$ cat src/rtl/gci_std_display_char_draw.sv
// Character draw engine: fetches an 8x14 glyph from the font ROM and emits one VRAM pixel write per glyph pixel.
// Optional build macro GCI_STD_DISPLAY_CHAR_TRANSPARENT_EN skips background pixels instead of painting them.
//
// state    | meaning
// ST_IDLE  | waiting for a draw request
// ST_FETCH | font ROM address valid, glyph latched at end of cycle
// ST_DRAW  | presenting pixels row-major, honouring iVRAM_LOCK
// ST_DONE  | one-cycle completion pulse
module gci_std_display_char_draw #(
    parameter int P_AREA_H  = 640,
    parameter int P_AREA_V  = 480,
    parameter int P_ADDR_W  = 19,
    parameter int P_COLOR_W = 16
) (
    input  logic                 iCLOCK,
    input  logic                 inRESET,
    input  logic                 iIF_REQ,
    output logic                 oIF_BUSY,
    input  logic [6:0]           iIF_ASCII,
    input  logic [9:0]           iIF_X,
    input  logic [8:0]           iIF_Y,
    input  logic [P_COLOR_W-1:0] iIF_FG_COLOR,
    input  logic [P_COLOR_W-1:0] iIF_BG_COLOR,
    output logic [6:0]           oFONT_ADDR,
    input  logic [111:0]         iFONT_DATA,
    output logic                 oVRAM_REQ,
    input  logic                 iVRAM_LOCK,
    output logic [P_ADDR_W-1:0]  oVRAM_ADDR,
    output logic [P_COLOR_W-1:0] oVRAM_DATA,
    output logic                 oDONE
);

    typedef enum logic [1:0] {ST_IDLE, ST_FETCH, ST_DRAW, ST_DONE} state_t;

    state_t                 r_state;
    state_t                 w_state_next;

    logic [9:0]             r_x;
    logic [8:0]             r_y;
    logic [P_COLOR_W-1:0]   r_fg;
`ifndef GCI_STD_DISPLAY_CHAR_TRANSPARENT_EN
    logic [P_COLOR_W-1:0]   r_bg;
`endif
    logic [111:0]           r_glyph;
    logic [3:0]             r_row;
    logic [2:0]             r_col;

    logic                   r_busy;
    logic [6:0]             r_font_addr;
    logic                   r_vreq;
    logic [P_ADDR_W-1:0]    r_vaddr;
    logic [P_COLOR_W-1:0]   r_vdata;
    logic                   r_done;

    logic                   w_advance;
    logic                   w_last;
    logic [111:0]           w_glyph_src;
    logic [3:0]             w_row_nxt;
    logic [2:0]             w_col_nxt;
    logic                   w_bit;
    logic [10:0]            w_px;
    logic [10:0]            w_py;
    logic                   w_clip;
    logic                   w_req_nxt;
    logic [P_ADDR_W-1:0]    w_addr_nxt;
    logic [P_COLOR_W-1:0]   w_data_nxt;

    assign oIF_BUSY   = r_busy;
    assign oFONT_ADDR = r_font_addr;
    assign oVRAM_REQ  = r_vreq;
    assign oVRAM_ADDR = r_vaddr;
    assign oVRAM_DATA = r_vdata;
    assign oDONE      = r_done;

    // Skipped pixels (req=0) advance unconditionally; presented writes wait for the lock to drop.
    assign w_advance = (r_state == ST_DRAW) && (!r_vreq || !iVRAM_LOCK);
    assign w_last    = (r_row == 4'd13) && (r_col == 3'd7);

    always_ff @(posedge iCLOCK) begin
        if (!inRESET) begin
            r_state <= ST_IDLE;
        end else begin
            r_state <= w_state_next;
        end
    end

    always_comb begin
        w_state_next = r_state;
        unique case (r_state)
            ST_IDLE:  if (iIF_REQ) w_state_next = ST_FETCH;
            ST_FETCH: w_state_next = ST_DRAW;
            ST_DRAW:  if (w_advance && w_last) w_state_next = ST_DONE;
            ST_DONE:  w_state_next = ST_IDLE;
            default:  w_state_next = ST_IDLE;
        endcase
    end

    // Next pixel to present; in FETCH the glyph comes straight from the ROM so pixel 0 is ready next cycle.
    always_comb begin
        w_glyph_src = (r_state == ST_FETCH) ? iFONT_DATA : r_glyph;
        if (r_state == ST_FETCH) begin
            w_row_nxt = 4'd0;
            w_col_nxt = 3'd0;
        end else begin
            w_col_nxt = r_col + 3'd1;
            w_row_nxt = (r_col == 3'd7) ? r_row + 4'd1 : r_row;
        end
        w_bit      = w_glyph_src[7'd111 - {w_row_nxt, w_col_nxt}];
        w_px       = {1'b0, r_x} + {8'b0, w_col_nxt};
        w_py       = {2'b0, r_y} + {7'b0, w_row_nxt};
        w_clip     = (w_px >= 11'(P_AREA_H)) || (w_py >= 11'(P_AREA_V));
        w_addr_nxt = P_ADDR_W'(32'(w_py) * 32'(P_AREA_H) + 32'(w_px));
`ifdef GCI_STD_DISPLAY_CHAR_TRANSPARENT_EN
        w_req_nxt  = !w_clip && w_bit;
        w_data_nxt = r_fg;
`else
        w_req_nxt  = !w_clip;
        w_data_nxt = w_bit ? r_fg : r_bg;
`endif
    end

    always_ff @(posedge iCLOCK) begin
        if (!inRESET) begin
            r_x         <= '0;
            r_y         <= '0;
            r_fg        <= '0;
`ifndef GCI_STD_DISPLAY_CHAR_TRANSPARENT_EN
            r_bg        <= '0;
`endif
            r_glyph     <= '0;
            r_row       <= '0;
            r_col       <= '0;
            r_busy      <= 1'b0;
            r_font_addr <= '0;
            r_vreq      <= 1'b0;
            r_vaddr     <= '0;
            r_vdata     <= '0;
            r_done      <= 1'b0;
        end else begin
            r_busy <= (w_state_next != ST_IDLE);
            r_done <= (w_state_next == ST_DONE);
            unique case (r_state)
                ST_IDLE: begin
                    if (iIF_REQ) begin
                        r_font_addr <= iIF_ASCII;
                        r_x         <= iIF_X;
                        r_y         <= iIF_Y;
                        r_fg        <= iIF_FG_COLOR;
`ifndef GCI_STD_DISPLAY_CHAR_TRANSPARENT_EN
                        r_bg        <= iIF_BG_COLOR;
`endif
                    end
                end
                ST_FETCH: begin
                    r_glyph <= iFONT_DATA;
                    r_row   <= w_row_nxt;
                    r_col   <= w_col_nxt;
                    r_vreq  <= w_req_nxt;
                    r_vaddr <= w_addr_nxt;
                    r_vdata <= w_data_nxt;
                end
                ST_DRAW: begin
                    if (w_advance) begin
                        if (w_last) begin
                            r_vreq <= 1'b0;
                            r_row  <= '0;
                            r_col  <= '0;
                        end else begin
                            r_row   <= w_row_nxt;
                            r_col   <= w_col_nxt;
                            r_vreq  <= w_req_nxt;
                            r_vaddr <= w_addr_nxt;
                            r_vdata <= w_data_nxt;
                        end
                    end
                end
                default: ;
            endcase
        end
    end

endmodule

$ cat config.mk
export PLATFORM = asap7
export DESIGN_NAME = gci_std_display_char_draw
export DESIGN_NICKNAME = d
export VERILOG_FILES = /design/src/rtl/gci_std_display_char_draw.sv
export SDC_FILE = /design/constraint.sdc
export NUM_CORES = 1
export LEC_CHECK = 0
export BUFFER_PORTS_ARGS = -buffer_cell BUFx3_ASAP7_75t_R
export CORE_UTILIZATION = 25
export CORNER = BC
export DETAILED_ROUTE_END_ITERATION = 16
export PLACE_DENSITY_LB_ADDON = 0.08
export SETUP_SLACK_MARGIN = 10.0
export SLEW_MARGIN = 20
export SYNTH_ARGS = -nofsm -noshare
export SYNTH_HDL_FRONTEND = slang
export SYNTH_SLANG_ARGS = --single-unit
$ cat constraint.sdc
# times in ps, capacitances in fF
create_clock -name iCLOCK -period 1750 [get_ports iCLOCK]
set_input_delay 87.5 -clock iCLOCK [delete_from_list [all_inputs] [get_ports iCLOCK]]
set_output_delay 87.5 -clock iCLOCK [all_outputs]
set_load 1 [all_outputs]
$ cat asap7_excerpts/config.mk
# Excerpt of asap7/config.mk
# The design's config.mk overrides what is set with ?=.
export DONT_USE_CELLS          = *x1p*_ASAP7* *xp*_ASAP7*
export DONT_USE_CELLS          += SDF* ICG*
export IO_PLACER_H             ?= M4
export IO_PLACER_V             ?= M5
export MIN_ROUTING_LAYER       ?= M2
export MIN_CLK_ROUTING_LAYER   ?= M4
export MAX_ROUTING_LAYER       ?= M7
$ cat asap7_excerpts/tech.lef
# Excerpt of asap7/lef/asap7_tech_1x_201209.lef
LAYER M1
  TYPE ROUTING ;
  DIRECTION VERTICAL ;
  PITCH 0.036 ;
  WIDTH 0.018 ;
END M1
LAYER M2
  TYPE ROUTING ;
  DIRECTION HORIZONTAL ;
  WIDTH 0.018 ;
  PITCH 0.045 0.036 ;
END M2
LAYER M3
  TYPE ROUTING ;
  DIRECTION VERTICAL ;
  PITCH 0.036 ;
  WIDTH 0.018 ;
END M3
LAYER M4
  TYPE ROUTING ;
  DIRECTION HORIZONTAL ;
  PITCH 0.048 ;
  WIDTH 0.024 ;
END M4
LAYER M5
  TYPE ROUTING ;
  DIRECTION VERTICAL ;
  PITCH 0.048 ;
  WIDTH 0.024 ;
END M5
LAYER M6
  TYPE ROUTING ;
  DIRECTION HORIZONTAL ;
  PITCH 0.064 ;
  WIDTH 0.032 ;
END M6
LAYER M7
  TYPE ROUTING ;
  DIRECTION VERTICAL ;
  PITCH 0.064 ;
  WIDTH 0.032 ;
  TYPE ROUTING ;
  DIRECTION VERTICAL ;
END M7
# Excerpt of asap7/lef/asap7sc7p5t_28_R_1x_220121a.lef
SITE asap7sc7p5t
  CLASS CORE ;
  SIZE 0.054 BY 0.270 ;
END asap7sc7p5t
$ cat asap7_excerpts/setRC.tcl
# Excerpt of asap7/setRC.tcl
# kohm/um and fF/um, for estimates until the routed wires are extracted.
set_layer_rc -layer M2 -resistance 4.62311E-02 -capacitance 1.84542E-01
set_layer_rc -layer M3 -resistance 3.63251E-02 -capacitance 1.53955E-01
set_layer_rc -layer M4 -resistance 2.03083E-02 -capacitance 1.89434E-01
set_layer_rc -layer M5 -resistance 1.93005E-02 -capacitance 1.71593E-01
set_layer_rc -layer M6 -resistance 1.18619E-02 -capacitance 1.76146E-01
set_layer_rc -layer M7 -resistance 1.25311E-02 -capacitance 1.47030E-01
set_wire_rc -signal -resistance 3.23151E-02 -capacitance 1.73323E-01
set_wire_rc -clock -resistance 5.13971E-02 -capacitance 1.44549E-01
$ cat asap7_excerpts/cells.lib
/* An excerpt, not the whole library; the values are those that the flow read. It holds, for a
   selection of cell families, the type with the most total area after synthesis of run 1. Some
   cells of the worst setup path after layout of run 1 are included. Some of that path's arcs have
   their delay table, with only the index points near the path's slews and loads. Where several
   tables fit an arc's edges, the slowest sets its delay; tables that set no delay on this path are
   left out. Units and nominal conditions, the same in each file, are given once. Other cells,
   attributes and tables are omitted. */
/* asap7/lib/NLDM/asap7sc7p5t_AO_RVT_FF_nldm_211120.lib.gz */
library (asap7sc7p5t_AO_RVT_FF_nldm_211120) {
  delay_model : table_lookup;
  capacitive_load_unit (1,ff);
  leakage_power_unit : "1pW";
  time_unit : "1ps";
  voltage_unit : "1V";
  input_threshold_pct_fall : 50;
  input_threshold_pct_rise : 50;
  nom_temperature : 0;
  nom_voltage : 0.77;
  output_threshold_pct_fall : 50;
  output_threshold_pct_rise : 50;
  slew_lower_threshold_pct_fall : 10;
  slew_lower_threshold_pct_rise : 10;
  slew_upper_threshold_pct_fall : 90;
  slew_upper_threshold_pct_rise : 90;
  operating_conditions (PVT_0P77V_0C) {
    process : 1;
    temperature : 0;
    voltage : 0.77;
  }
  cell (AO21x1_ASAP7_75t_R) {
    area : 0.08748;
    leakage_power () {
      value : 82.0151;
    }
    pin (Y) {
      direction : output;
      function : "(A1 * A2) + (B)";
    }
    pin (A1) {
      direction : input;
      capacitance : 0.620008;
    }
    pin (A2) {
      direction : input;
      capacitance : 0.634173;
    }
    pin (B) {
      direction : input;
      capacitance : 0.634463;
    }
  }
}
/* asap7/lib/NLDM/asap7sc7p5t_INVBUF_RVT_FF_nldm_220122.lib.gz */
library (asap7sc7p5t_INVBUF_RVT_FF_nldm_211120) {
  lu_table_template (delay_template_7x7_x1) {
    variable_1 : input_net_transition;
    variable_2 : total_output_net_capacitance;
  }
  cell (BUFx2_ASAP7_75t_R) {
    area : 0.0729;
    leakage_power () {
      value : 86.9786;
    }
    pin (Y) {
      direction : output;
      function : "A";
    }
    pin (A) {
      direction : input;
      capacitance : 0.577042;
    }
  }
  cell (INVx1_ASAP7_75t_R) {
    area : 0.04374;
    pin (Y) {
      direction : output;
      function : "!A";
      timing () {
        related_pin : "A";
        timing_sense : negative_unate;
        timing_type : combinational;
        cell_fall (delay_template_7x7_x1) {
          index_1 ("80, 160, 320");
          index_2 ("2.88, 5.76");
          values ( \
            "24.021, 35.6269", \
            "30.6629, 45.8437", \
            "38.2493, 58.9832" \
          );
        }
      }
    }
    pin (A) {
      direction : input;
      capacitance : 0.683716;
    }
  }
}
/* asap7/lib/NLDM/asap7sc7p5t_OA_RVT_FF_nldm_211120.lib.gz */
library (asap7sc7p5t_OA_RVT_FF_nldm_211120) {
  cell (OA211x2_ASAP7_75t_R) {
    area : 0.11664;
    leakage_power () {
      value : 109.87;
    }
    pin (Y) {
      direction : output;
      function : "(A1 * B * C) + (A2 * B * C)";
    }
    pin (A1) {
      direction : input;
      capacitance : 0.541166;
    }
    pin (A2) {
      direction : input;
      capacitance : 0.570419;
    }
    pin (B) {
      direction : input;
      capacitance : 0.437017;
    }
    pin (C) {
      direction : input;
      capacitance : 0.447261;
    }
  }
}
/* asap7/lib/NLDM/asap7sc7p5t_SIMPLE_RVT_FF_nldm_211120.lib.gz */
library (asap7sc7p5t_SIMPLE_RVT_FF_nldm_250407) {
  lu_table_template (delay_template_7x7) {
    variable_1 : input_net_transition;
    variable_2 : total_output_net_capacitance;
  }
  cell (AND5x1_ASAP7_75t_R) {
    area : 0.11664;
    pin (Y) {
      direction : output;
      function : "(A * B * C * D * E)";
      timing () {
        related_pin : "E";
        timing_sense : positive_unate;
        timing_type : combinational;
        cell_rise (delay_template_7x7) {
          index_1 ("5, 10");
          index_2 ("5.76, 11.52");
          values ( \
            "43.2578, 59.1709", \
            "43.8972, 59.8088" \
          );
        }
      }
    }
    pin (A) {
      direction : input;
      capacitance : 0.565781;
    }
    pin (B) {
      direction : input;
      capacitance : 0.521039;
    }
    pin (C) {
      direction : input;
      capacitance : 0.519626;
    }
    pin (D) {
      direction : input;
      capacitance : 0.519304;
    }
    pin (E) {
      direction : input;
      capacitance : 0.560405;
    }
  }
  cell (FAx1_ASAP7_75t_R) {
    area : 0.20412;
    pin (CON) {
      direction : output;
      function : "(!A * !B) + (!A * !CI) + (!B * !CI)";
    }
    pin (SN) {
      direction : output;
      function : "(A * B * !CI) + (A * !B * CI) + (!A * B * CI) + (!A * !B * !CI)";
      timing () {
        related_pin : "CI";
        timing_sense : positive_unate;
        timing_type : combinational;
        when : "(A * !B)";
        cell_rise (delay_template_7x7) {
          index_1 ("10, 20");
          index_2 ("0.72, 1.44, 2.88");
          values ( \
            "26.6817, 35.5693, 53.0608", \
            "29.3073, 38.3929, 56.0334" \
          );
        }
      }
    }
    pin (A) {
      direction : input;
      capacitance : 2.04328;
    }
    pin (B) {
      direction : input;
      capacitance : 2.24198;
    }
    pin (CI) {
      direction : input;
      capacitance : 1.65129;
    }
  }
  cell (NAND2x1_ASAP7_75t_R) {
    area : 0.08748;
    cell_leakage_power : 73.0228;
    leakage_power () {
      value : 73.0228;
    }
    pin (Y) {
      direction : output;
      function : "(!A) + (!B)";
    }
    pin (A) {
      direction : input;
      capacitance : 1.07898;
    }
    pin (B) {
      direction : input;
      capacitance : 1.08055;
    }
  }
  cell (NAND3x1_ASAP7_75t_R) {
    area : 0.16038;
    pin (Y) {
      direction : output;
      function : "(!A) + (!B) + (!C)";
      timing () {
        related_pin : "C";
        timing_sense : negative_unate;
        timing_type : combinational;
        cell_rise (delay_template_7x7) {
          index_1 ("5, 10, 20, 40");
          index_2 ("1.44, 2.88, 5.76");
          values ( \
            "12.9302, 16.903, 24.6576", \
            "14.5585, 18.5541, 26.3416", \
            "17.9823, 21.9882, 29.7872", \
            "23.981, 28.7165, 36.8085" \
          );
        }
      }
    }
    pin (A) {
      direction : input;
      capacitance : 1.42068;
    }
    pin (B) {
      direction : input;
      capacitance : 1.38196;
    }
    pin (C) {
      direction : input;
      capacitance : 1.33341;
    }
  }
  cell (OR3x1_ASAP7_75t_R) {
    area : 0.08748;
    pin (Y) {
      direction : output;
      function : "(A) + (B) + (C)";
      timing () {
        related_pin : "A";
        timing_sense : positive_unate;
        timing_type : combinational;
        cell_rise (delay_template_7x7) {
          index_1 ("5, 10, 20, 40");
          index_2 ("0.72, 1.44, 2.88");
          values ( \
            "9.98553, 12.0661, 15.9658", \
            "11.3922, 13.4754, 17.3826", \
            "13.3136, 15.4268, 19.3875", \
            "15.6893, 17.8332, 21.7898" \
          );
        }
      }
    }
    pin (A) {
      direction : input;
      capacitance : 0.653695;
    }
    pin (B) {
      direction : input;
      capacitance : 0.613187;
    }
    pin (C) {
      direction : input;
      capacitance : 0.646268;
    }
  }
}
/* asap7/lib/NLDM/asap7sc7p5t_SEQ_RVT_FF_nldm_220123.lib */
library (asap7sc7p5t_SEQ_RVT_FF_nldm_220123) {
  lu_table_template (delay_template_7x7) {
    variable_1 : input_net_transition;
    variable_2 : total_output_net_capacitance;
  }
  cell (DFFHQNx1_ASAP7_75t_R) {
    area : 0.2916;
    leakage_power () {
      value : 150.698;
    }
    pin (QN) {
      direction : output;
      function : "IQN";
      timing () {
        related_pin : "CLK";
        timing_sense : non_unate;
        timing_type : rising_edge;
        cell_rise (delay_template_7x7) {
          index_1 ("10, 20");
          index_2 ("11.52, 23.04, 46.08");
          values ( \
            "69.1807, 99.5755, 159.863", \
            "71.7458, 102.15, 162.447" \
          );
        }
      }
    }
    pin (CLK) {
      direction : input;
      capacitance : 0.52201;
    }
    pin (D) {
      direction : input;
      capacitance : 0.62135;
    }
    ff (IQN,IQNN) {
      clocked_on : "CLK";
      next_state : "!D";
    }
  }
}
; ---- The excerpt's cells in the synthesized netlist of run 1
[synth_cells_by_type]
columns = cell, count, total_area_um2
row1 = DFFHQNx1, 217, 63.277
row2 = OA211x2, 224, 26.127
row3 = NAND2x1, 149, 13.035
row4 = BUFx2, 110, 8.019
row5 = AO21x1, 85, 7.436
row6 = INVx1, 135, 5.905
row7 = OR3x1, 37, 3.237
row8 = FAx1, 8, 1.633
row9 = NAND3x1, 3, 0.481
row10 = AND5x1, 4, 0.467
row11 = types not in the excerpt (33), 339, 40.941
row12 = all cells, 1311, 170.557

; ---- Worst setup path after layout of run 1, arc by arc
; Extracted parasitics: loads include the wires, and delays are computed at the effective capacitance, not at the whole load.
[layout_launch]
kind = register -> register
launch_clock_arrival_ps = 65.1
[layout_arcs]
columns = cell, arc, edges, wire_delay_in_ps, input_transition_ps, load_cap_fF, arc_delay_ps
row1 = DFFHQNx1, CLK -> QN, rise -> rise, 0.0, 12.9, 14.62, 76.5
row2 = INVx1, A -> Y, rise -> fall, 1.7, 97.5, 2.96, 25.8
row3 = BUFx3, A -> Y, fall -> fall, 0.1, 34.4, 39.73, 46.1
row4 = AND2x2, B -> Y, fall -> fall, 5.6, 79.0, 28.43, 59.1
row5 = OR2x2, A -> Y, fall -> fall, 2.6, 83.0, 3.37, 32.0
row6 = OR2x2, B -> Y, fall -> fall, 0.2, 14.6, 2.30, 20.5
row7 = FAx1, B -> CON, fall -> rise, 0.1, 11.0, 3.86, 33.0
row8 = AOI221x1, A1 -> Y, rise -> fall, 0.3, 62.3, 14.76, 85.0
row9 = OR2x2, A -> Y, fall -> fall, 2.7, 151.1, 4.57, 40.2
row10 = NAND3x1, C -> Y, fall -> rise, 0.3, 19.2, 2.62, 21.0
row11 = AND3x1, B -> Y, rise -> rise, 0.1, 26.4, 2.27, 25.7
row12 = FAx1, B -> CON, rise -> fall, 0.1, 18.6, 5.46, 35.3
row13 = MAJx2, A -> Y, fall -> fall, 0.3, 60.2, 1.31, 31.8
row14 = OA21x2, A2 -> Y, fall -> fall, 0.1, 10.0, 2.12, 19.4
row15 = MAJx2, B -> Y, fall -> fall, 0.2, 10.0, 1.16, 21.5
row16 = NAND2x1, B -> Y, fall -> rise, 0.1, 8.0, 0.67, 7.0
row17 = AND4x1, D -> Y, rise -> rise, 0.0, 18.3, 1.75, 26.9
row18 = FAx1, CI -> SN, rise -> rise, 0.1, 17.7, 2.30, 48.0
row19 = AND3x1, A -> Y, rise -> rise, 0.2, 53.9, 0.62, 24.6
row20 = AND5x1, E -> Y, rise -> rise, 0.0, 9.7, 0.75, 30.0
row21 = OR3x1, A -> Y, rise -> rise, 0.1, 12.4, 0.70, 11.8
[layout_path_end]
arrival_ps = 801.2
required_ps = 1805.2
setup_slack_ps = 1004.0

==> results of run 1 <==
-- cells in the mapped netlist (8+ instances only) --
library cell  instances
OA211x2             224
DFFHQNx1            217
NAND2x1             149
INVx1               135
BUFx2               110
AO21x1               85
OR2x2                48
OR3x1                37
AND2x2               32
OA21x2               32
AND3x1               30
OAI22x1              24
AOI211x1             22
AO221x1              21
OR4x1                17
NOR2x1               15
XNOR2x2              12
NOR3x1                9
OAI21x1               9
AND4x1                8
FAx1                  8
-- state kept, by name, summed over array words and instances (netlist names) --
signal      count
r_glyph       112
oVRAM_ADDR     19
oVRAM_DATA     16
r_bg           16
r_fg           16
r_x            10
r_y             9
oFONT_ADDR      7
r_row           4
r_col           3
r_state         2
oDONE           1
oIF_BUSY        1
oVRAM_REQ       1
-- logic make-up after synthesis --
logic type	after synthesis	synth area share [%]
buffers and inverters	251	8.59
XOR/XNOR	19	1.79
adder cells (fa/ha/maj)	10	1.11
AND/OR/NAND/NOR	362	19.5
flip-flops	217	37.1
AO/OA/AOI/OAI	452	31.9
-- routing by layer --
layer  routed length (um)  global-route usage, %
M7                      0                      0
M6                      0                      0
M5                    205                   1.84
M4                    294                   2.01
M3                   2290                   14.2
M2                   2230                   18.0
-- power groups by stage --
stage	Clock [uW]	Sequential [uW]	Combinational, uW
floorplan	0	226	97.6
global placement	0	231	124
detailed placement	0	231	123
CTS	170	225	124
global route	175	225	129
finish	166	225	123
-- final timing paths --
check | end | slack [ps] | depth (start not counted)
setup reg to reg | oVRAM_ADDR[17] | 1004 | 20
hold reg to reg | oVRAM_DATA[12] | 40 | 1
setup / recovery | oVRAM_ADDR[17] | 1004 | 20
hold / removal | oDONE | 39 | 2
-- critical path, cell delays in order, from the launching register on --
cell	delay, ps
DFFHQNx1	77
INVx1	26
BUFx3	46
AND2x2	59
OR2x2	32
OR2x2	21
FAx1	33
AOI221x1	85
OR2x2	40
NAND3x1	21
AND3x1	26
FAx1	35
MAJx2	32
OA21x2	19
MAJx2	21
NAND2x1	7
AND4x1	27
FAx1	48
AND3x1	25
AND5x1	30
OR3x1	12
-- through the flow --
step / hold WS [ps] / setup slack (ps) / area [um2] / util (%)
floorplan: 39.0 / 1146 / 171 / -
global route: 33.1 / 967 / 195 / 28.8
global placement: 40.3 / 1006 / 189 / 27.9
detailed placement: 40.0 / 995 / 189 / 27.9
finish: 38.6 / 1004 / 195 / 28.8
CTS: 34.3 / 998 / 195 / 28.8
-- layout make-up --
class                      count  area, um2  area share [%]
timing repair buffer         226       19.8            10.2
tap                          241       7.03            3.61
clock buffer                  22       5.66            2.91
multi-input combinational    843       92.7            47.6
sequential                   217       63.3            32.5
inverter                     135       5.90            3.03
clock inverter                 3      0.335           0.172
==> key figures, run 1 <==
Global route
  • Largest net degree at the start of global routing: between 150 and 200
  • Overall Global Routing Usage: around 7.4%
  • Grt total ovfl: 0
  • Global-route wire length before repair: 7.31 mm
  • Vias in the first global route: around 12,000

Synth
  • Syn avg cell area: ~0.13 um2
  • Mapped Cells: about 1,300
  • Synth area leaders: DFFHQNx1 37%, OA211x2 15%, NAND2x1 7.6%
  • Mapped Nets: 1,493
  • Yosys cell types: 43
  • Ys Warns: 1
  • Async set-reset flop share out of synthesis: 0%
  • FF+latch count, synth: roughly 220
  • Register area share after synthesis: 37.1%
  • Largest area contributor in the netlist: DFFHQNx1
  • Post-synth top area share: 37.1%
  • Most used flip-flop cell after synthesis: DFFHQNx1
  • Cell area after synthesis: 171 um2

Power and ir drop
  • Gate power share: between 20% and 30%
  • Sequential share of power: 43.7%
  • Pwr dens: 2640 nW/um2
  • VDD IR max: 0.964 mV
  • NetSw: ~140 uW
  • Tot Pwr: around 510 uW
  • Internal: roughly 370 uW
  • Clock Power Share: around a third
  • Sw Ratio: between 20% and 30%
  • Lkg Pwr: between 0.1 and 0.15 uW

Placement
  • Post-DP HPWL: roughly 3.5 mm
  • Count of input and output buffers: about 220
  • Dpl cells: roughly 1,700
  • GP Congestion: approximately 0.53

Drt
  • DR pass1 iterations: 4
  • Final WL: about 5 mm
  • Remaining antenna violation count: 0
  • DR vias/cell: around 7.5
  • DRC violations left: 0
  • Initial drt markers: 286
  • DR vias: ~13,000
  • Wire per inst: about 3.0 um

CTS
  • CTS tree: done
  • Worst-Skew Late Latency: 67 ps
  • CTS sink cnt: 217
  • H-tree levels: 1
  • Hold_buf cts: 0
  • Clock tree buffer depth: 3
  • Num CTS Buffers: 15
  • CTS root buffer: BUFx8
  • Post-CTS setup buffer count: 0
  • CTS resizes: 0
  • Clk pin slew, worst setup/hold paths: approximately 15 ps

Timing
  • Slew HR: -1.39%
  • Period utilization: a little over two fifths
  • RSZ-0062 raised after global routing: no
  • Fmax: 1340 MHz
  • Post-route setup TNS: 0 ps
  • Final worst path period need: ~750 ps
  • Worst Max-Slew Pin Slew: between 300 and 400 ps
  • Final Skew: a little over 7 ps
  • Final setup violation count: 0
  • Slew Limit Fails: 14
  • Final hold vios: 0

Floorplanning
  • Core area: ~680 um2
  • Die area: about 790 um2
  • I/O pins: 219
  • Die height: 28.1 um
  • DIE WIDTH: 28.1 um
  • Initial Utilization: 25.2%
  • FP Rows: 96

Cells and area
  • Nets: around 1,600
  • Layout area overhead: 14.2%
  • Most frequent cells in the layout: 225 x BUFx3, 224 x OA211x2, 217 x DFFHQNx1
  • Share of layout cells above drive strength 1: between 40% and 50%
  • Antenna cell count: 0
  • Non-filler cells, final: 1,687
  • Most common cell after layout, fill and taps aside: BUFx3
  • Fillers: 3,271

Worst hold path
  • Hold_sp: iVRAM_LOCK
  • Hold Path Class: in2reg

Status
  • Status: finished with violations
  • Failing checks: max-slew violations

Critical path
  • CP Launch Type: flip-flop
  • Worst r2r src: r_state[0]
  • Worst Path Required: around 1800 ps
  • CP max FO: 46
  • Setup crit end kind: flip-flop
  • CP Launch Point: r_state[0]
  • Worst path arrival time: approximately 800 ps
  • Crit Path Category: reg2reg

Flow run
  • Max cap viols: 0
Power figures use the tool's default switching activity.
==> run 2: changes to the inputs <==
- clock period: 1750 -> 605 ps (I/O delays scaled with it)
==> key figures, run 2 (synthesis gave the netlist of run 1 again) <==
CTS
  • CTS sink cnt: between 200 and 250
  • CTS tree: done
  • Worst-Skew Late Latency: 66 ps
  • Clk pin slew, worst setup/hold paths: roughly 15 ps
  • Num CTS Buffers: 15
  • Clock tree buffer depth: 3
  • CTS root buffer: BUFx8
  • H-tree levels: 1

Power and ir drop
  • Sequential share of power: a little over two fifths
  • Internal: about 1100 uW
  • Gate power share: 26.4%
  • VDD IR max: 2.30 mV
  • Tot Pwr: around 1500 uW
  • NetSw: between 400 and 500 uW
  • Pwr dens: around 7000 nW/um2
  • Clock Power Share: about a third
  • Lkg Pwr: 0.140 uW
  • Sw Ratio: about 28%

Cells and area
  • Most frequent cells in the layout: 304 x BUFx2, 246 x BUFx3, 224 x OA211x2
  • Final Instance Area: approximately 220 um2
  • Most common cell after layout, fill and taps aside: BUFx2
  • Share of layout cells above drive strength 1: 54.1%
  • Max reg flops: 112
  • Biggest register: r_glyph
  • Antenna cell count: 0
  • Layout area overhead: 28.7%
  • Nets: 1,945

Floorplanning
  • FP Rows: between 90 and 100
  • Die area: 791 um2
  • Core area: ~680 um2
  • Initial Utilization: 25.2%
  • Die height: 28.1 um
  • I/O pins: roughly 220
  • DIE WIDTH: approximately 28 um

Placement
  • Placed cell area: about 190 um2
  • GP Congestion: around 0.54
  • Post-DP HPWL: roughly 3.5 mm
  • Count of input and output buffers: 218

Global route
  • Largest net degree at the start of global routing: ~160
  • Vias in the first global route: approximately 14,000
  • M2 global-route usage: a little under a fifth
  • Overall Global Routing Usage: 7.64%
  • Grt M4 use: under 10%
  • M3 Usage GRT: roughly 15%
  • GRT Max-Usage Layer: M2
  • Grt total ovfl: 0
  • Global-route wire length before repair: 7.70 mm

Critical path
  • CP max FO: 7
  • CP Launch Type: flip-flop
  • Crit Path Category: reg2reg
  • Setup crit end kind: flip-flop
  • Worst path arrival time: roughly 630 ps
  • Worst Path Required: about 650 ps

Timing
  • Final Skew: 6.97 ps
  • Slew Limit Fails: 42
  • Final setup violation count: 0
  • Slew HR: -5.17%
  • Worst Max-Slew Pin Slew: ~340 ps
  • Final worst path period need: between 500 and 600 ps
  • Period utilization: between 90% and 100%
  • RSZ-0062 raised after global routing: no
  • Fmax: around 1700 MHz
  • Hold slack: about 2.8 ps
  • Final hold vios: 0
  • Post-route setup TNS: 0 ps

Worst hold path
  • Hold Path Class: in2reg

Status
  • Status: finished with violations
  • Failing checks: max-slew violations

Drt
  • Wire per inst: around 2.6 um
  • DR vias/cell: 6.93
  • Remaining antenna violation count: 0
  • DR vias: 13,900
  • DRC violations left: 0
  • Initial drt markers: roughly 270
  • Final WL: ~5.1 mm
  • DR pass1 iterations: 5

Flow run
  • Max cap viols: 0
==> run 2: cell types whose count changed in the layout (fill, tap and decap cells not counted), sizes merged <==
| cell | delta |
|---|---|
| BUF | +326 |
| INV | -3 |
| CKINVDC | +2 |
==> run 2: metrics by stage <==
step,utilization (%),std cells,worst slack (ps)
floorplan,-,1311,11.3
global placement,28.1,1677,9.86
detailed placement,28.1,1677,4.22
CTS,32.3,2004,17.2
global route,32.5,2012,12.2
finish,32.5,2012,29.2
==> run 2: what timing repair did <==
item	4_1_cts	5_1_grt
pin swaps	1	5
endpoints found under the hold margin	158	1
hold buffers	300	1
resized for setup	0	1
setup buffers	2	6
endpoints found under the setup margin	1	3
==> run 2: power groups by stage <==
| stage | combinational [uW] | sequential, uW | clock [uW] |
|---|---|---|---|
| floorplan | 282 | 654 | 0 |
| global placement | 363 | 664 | 0 |
| detailed placement | 363 | 664 | 0 |
| CTS | 407 | 647 | 493 |
| global route | 427 | 649 | 510 |
| finish | 406 | 646 | 483 |
==> run 2: cell type report <==
type                       instances  area, um2
inverter                         135       5.90
clock buffer                      23       5.73
tap                              241       7.03
sequential                       217       63.3
fill                            3421        457
multi-input combinational        843       92.7
clock inverter                     2      0.671
timing repair buffer             551       44.2
==> run 2: path summary, 6_finish.rpt <==
path,start,end,slack [ps],cells past startpoint
setup reg to reg,r_col[2],oVRAM_ADDR[18],29,22
hold reg to reg,oVRAM_DATA[6],oVRAM_DATA[6],40,1
hold / removal,iIF_X[1],r_x[1],3,3
setup / recovery,r_col[2],oVRAM_ADDR[18],29,22
==> run 2: routing by layer <==
metal / up-vias / wire [um]
M7: - / 0
M1: 5549 / -
M5: 0 / 152
M6: 0 / 0
M4: 145 / 275
M3: 533 / 2450
M2: 7721 / 2270
==> run 2: critical path, cell delays in order, from the launching register on <==
cell and delay [ps]:
DFFHQNx2 53, OR3x1 33, NAND2x1 17, NAND2x1 14, OR2x2 25, OR2x2 19
FAx1 15, BUFx3 20, OA21x2 23, OA21x2 24, FAx1 24, INVx1 20
AND3x1 26, FAx1 33, AND3x1 21, INVx1 6, AO221x1 17, AND5x1 31
XOR2x2 22, OR4x1 33, OR5x1 41, OR4x1 30, AOI221x1 11
==> run 3: changes to the inputs <==
- clock period: 605 -> 580 ps (I/O delays scaled with it)
==> key figures, run 3 (synthesis gave the netlist of run 1 again) <==
Critical path
  • Worst path arrival time: approximately 600 ps
  • Top Family by Delay on Critical Path: simple AND/OR/NAND/NOR gates
  • R2R Path End: oVRAM_ADDR[18]
  • Critical path, cell by cell: OR4x2 -> NAND2x1 -> AND3x1 -> INVx2 -> FAx1 -> BUFx3 -> AOI221x1 -> BUFx3 -> NOR2x2 -> OR2x2 -> XNOR2x2 -> FAx1 -> BUFx6f -> OR3x1 -> AO221x1 -> AND5x1 -> XOR2x2 -> OR4x1 -> OR5x1 -> OR4x1 -> AOI221x1
  • CP Launch Type: flip-flop
  • Max incr delay on CP: between 50 and 60 ps
  • Worst path bufs/invs: 4
  • Setup crit end kind: flip-flop
  • Worst r2r src: r_col[1]
  • End of the critical path: oVRAM_ADDR[18]
  • Crit Path Category: reg2reg
  • Slowest CP cell: DFFHQNx2
  • CP max FO: 7
  • Reg2Reg Setup Slack: 29 ps
  • CP Launch Point: r_col[1]
  • Worst Path Required: 630 ps
  • CP Depth: 21
  • Reg2Reg Depth: 21

Timing
  • Slew HR: between 20% and 30%
  • Period utilization: a little over nine tenths
  • Fmax: 1810 MHz
  • Worst Max-Slew Pin Slew: around 230 ps
  • Final setup violation count: 0
  • Final hold vios: 0
  • Final Skew: ~5.7 ps
  • RSZ-0062 raised after global routing: no
  • Slew Limit Fails: 0
  • Final worst path period need: approximately 550 ps
  • PnR worst setup slack: between 20 and 30 ps

Floorplanning
  • DIE WIDTH: 28.1 um
  • Initial Utilization: 25.2%
  • Die height: between 20 and 30 um
  • I/O pins: ~220
  • Core area: roughly 680 um2
  • FP Rows: 96
  • Die area: between 700 and 800 um2

Power and ir drop
  • Clock Power Share: a little under a third
  • Gate power share: a little over a quarter
  • Pwr dens: just over 7000 nW/um2
  • Internal: between 1000 and 1500 uW
  • Lkg Pwr: between 0.1 and 0.15 uW
  • Sw Ratio: around 28%
  • VDD IR max: between 2 and 2.5 mV
  • Sequential share of power: between 40% and 50%
  • NetSw: roughly 450 uW
  • Tot Pwr: 1590 uW

Drt
  • Initial drt markers: between 200 and 300
  • DR vias/cell: 6.93
  • Final WL: slightly above 5 mm
  • DR vias: roughly 14,000
  • Remaining antenna violation count: 0
  • DR pass1 iterations: 4
  • DRC violations left: 0
  • Wire per inst: around 2.5 um

CTS
  • CTS sink cnt: between 200 and 250
  • Num CTS Buffers: 15
  • Clock tree buffer depth: 3
  • Worst-Skew Late Latency: 66 ps
  • H-tree levels: 1
  • CTS root buffer: BUFx8
  • CTS tree: done
  • Clk pin slew, worst setup/hold paths: ~12 ps

Flow run
  • Max cap viols: 0

Cells and area
  • Most frequent cells in the layout: 318 x BUFx2, 255 x BUFx3, 224 x OA211x2
  • Biggest register: r_glyph
  • Most common cell after layout, fill and taps aside: BUFx2
  • Share of layout cells above drive strength 1: 55.0%
  • Layout area overhead: 29.6%
  • Max reg flops: roughly 110
  • Antenna cell count: 0
  • Nets: 1,969

Placement
  • Worst slack at placement: -17.3 ps
  • Post-DP HPWL: between 3 and 4 mm
  • GP Congestion: 0.542
  • Count of input and output buffers: roughly 220

Status
  • Status: complete, no violations

Global route
  • Global-route wire length before repair: 7.68 mm
  • Vias in the first global route: around 13,000
  • Grt total ovfl: 0
  • Largest net degree at the start of global routing: 165
  • Overall Global Routing Usage: roughly 7.6%

Worst hold path
  • Hold Path Class: in2reg
  • Hold path cells: 3
-- run 3: changes by cell type in the layout (fill, tap and decap cells not counted), sizes merged --
cell     delta
CKINVDC     -2
INV         +2
BUF        +23
-- run 3: layer usage --
layer	global-route usage, %	vias up	wire length (um)	part of all wire, %
M7	0	-	0	0
M2	18.6	7805	2290	45
M3	15.2	558	2400	47
M1	-	5596	-	-
M4	1.74	149	287	5.6
M5	1.41	0	143	2.8
M6	0	0	0	0
-- run 3: cell type report --
class                           count  area [um2]
Tap cell                          241        7.03
Clock inverter                      2       0.219
Clock buffer                       22        5.45
Sequential cell                   217        63.3
Fill cell                        3409         455
Multi-Input combinational cell    843        93.0
Timing Repair Buffer              575        46.1
Inverter                          135        5.93
-- run 3: power by group through the flow --
stage | Clock, uW | Sequential (uW) | Combinational (uW)
2_1_floorplan | 0 | 682 | 295
3_3_place_gp | 0 | 690 | 382
3_5_place_dp | 0 | 689 | 381
4_1_cts | 493 | 673 | 431
5_1_grt | 511 | 674 | 452
6_report | 485 | 672 | 429
-- run 3: what timing repair did --
| item | in CTS | in global routing |
|---|---|---|
| setup buffers | 5 | 7 |
| endpoints found under the hold margin | 167 | 0 |
| resized for setup | 0 | 4 |
| pin swaps | 3 | 4 |
| hold buffers | 314 | 0 |
| endpoints found under the setup margin | 3 | 3 |
-- run 3: through the flow --
step	util [%]	area [um2]	TNS [ps]	std cells	hold WS, ps
final	32.7	221	0	2035	3.50
after global routing	32.7	221	0	2035	0.271
after CTS	32.6	220	0	2028	0.00312
after detailed placement	28.3	191	-17.3	1685	40.4
after global placement	28.3	191	-13.9	1685	40.2
after floorplan	-	171	0	1311	32.4
-- run 3: worst min-delay path by stage --
| stage | startpoint | slack [ps] | end |
|---|---|---|---|
| 3_3_place_gp | oVRAM_DATA[13] | 40 | oVRAM_DATA[13] |
| 5_1_grt | iIF_Y[1] | 0.3 | r_y[1] |
| 6_report | iIF_Y[1] | 3 | r_y[1] |
| 3_5_place_dp | oVRAM_DATA[15] | 40 | oVRAM_DATA[15] |
| 2_1_floorplan | iVRAM_LOCK | 32 | oDONE |
| 4_1_cts | iFONT_DATA[103] | 0.003 | r_glyph[103] |
-- run 3: worst min-delay path: stages --
cell and delay [ps]:
BUFx3 10, OR2x2 16, OA211x2 23
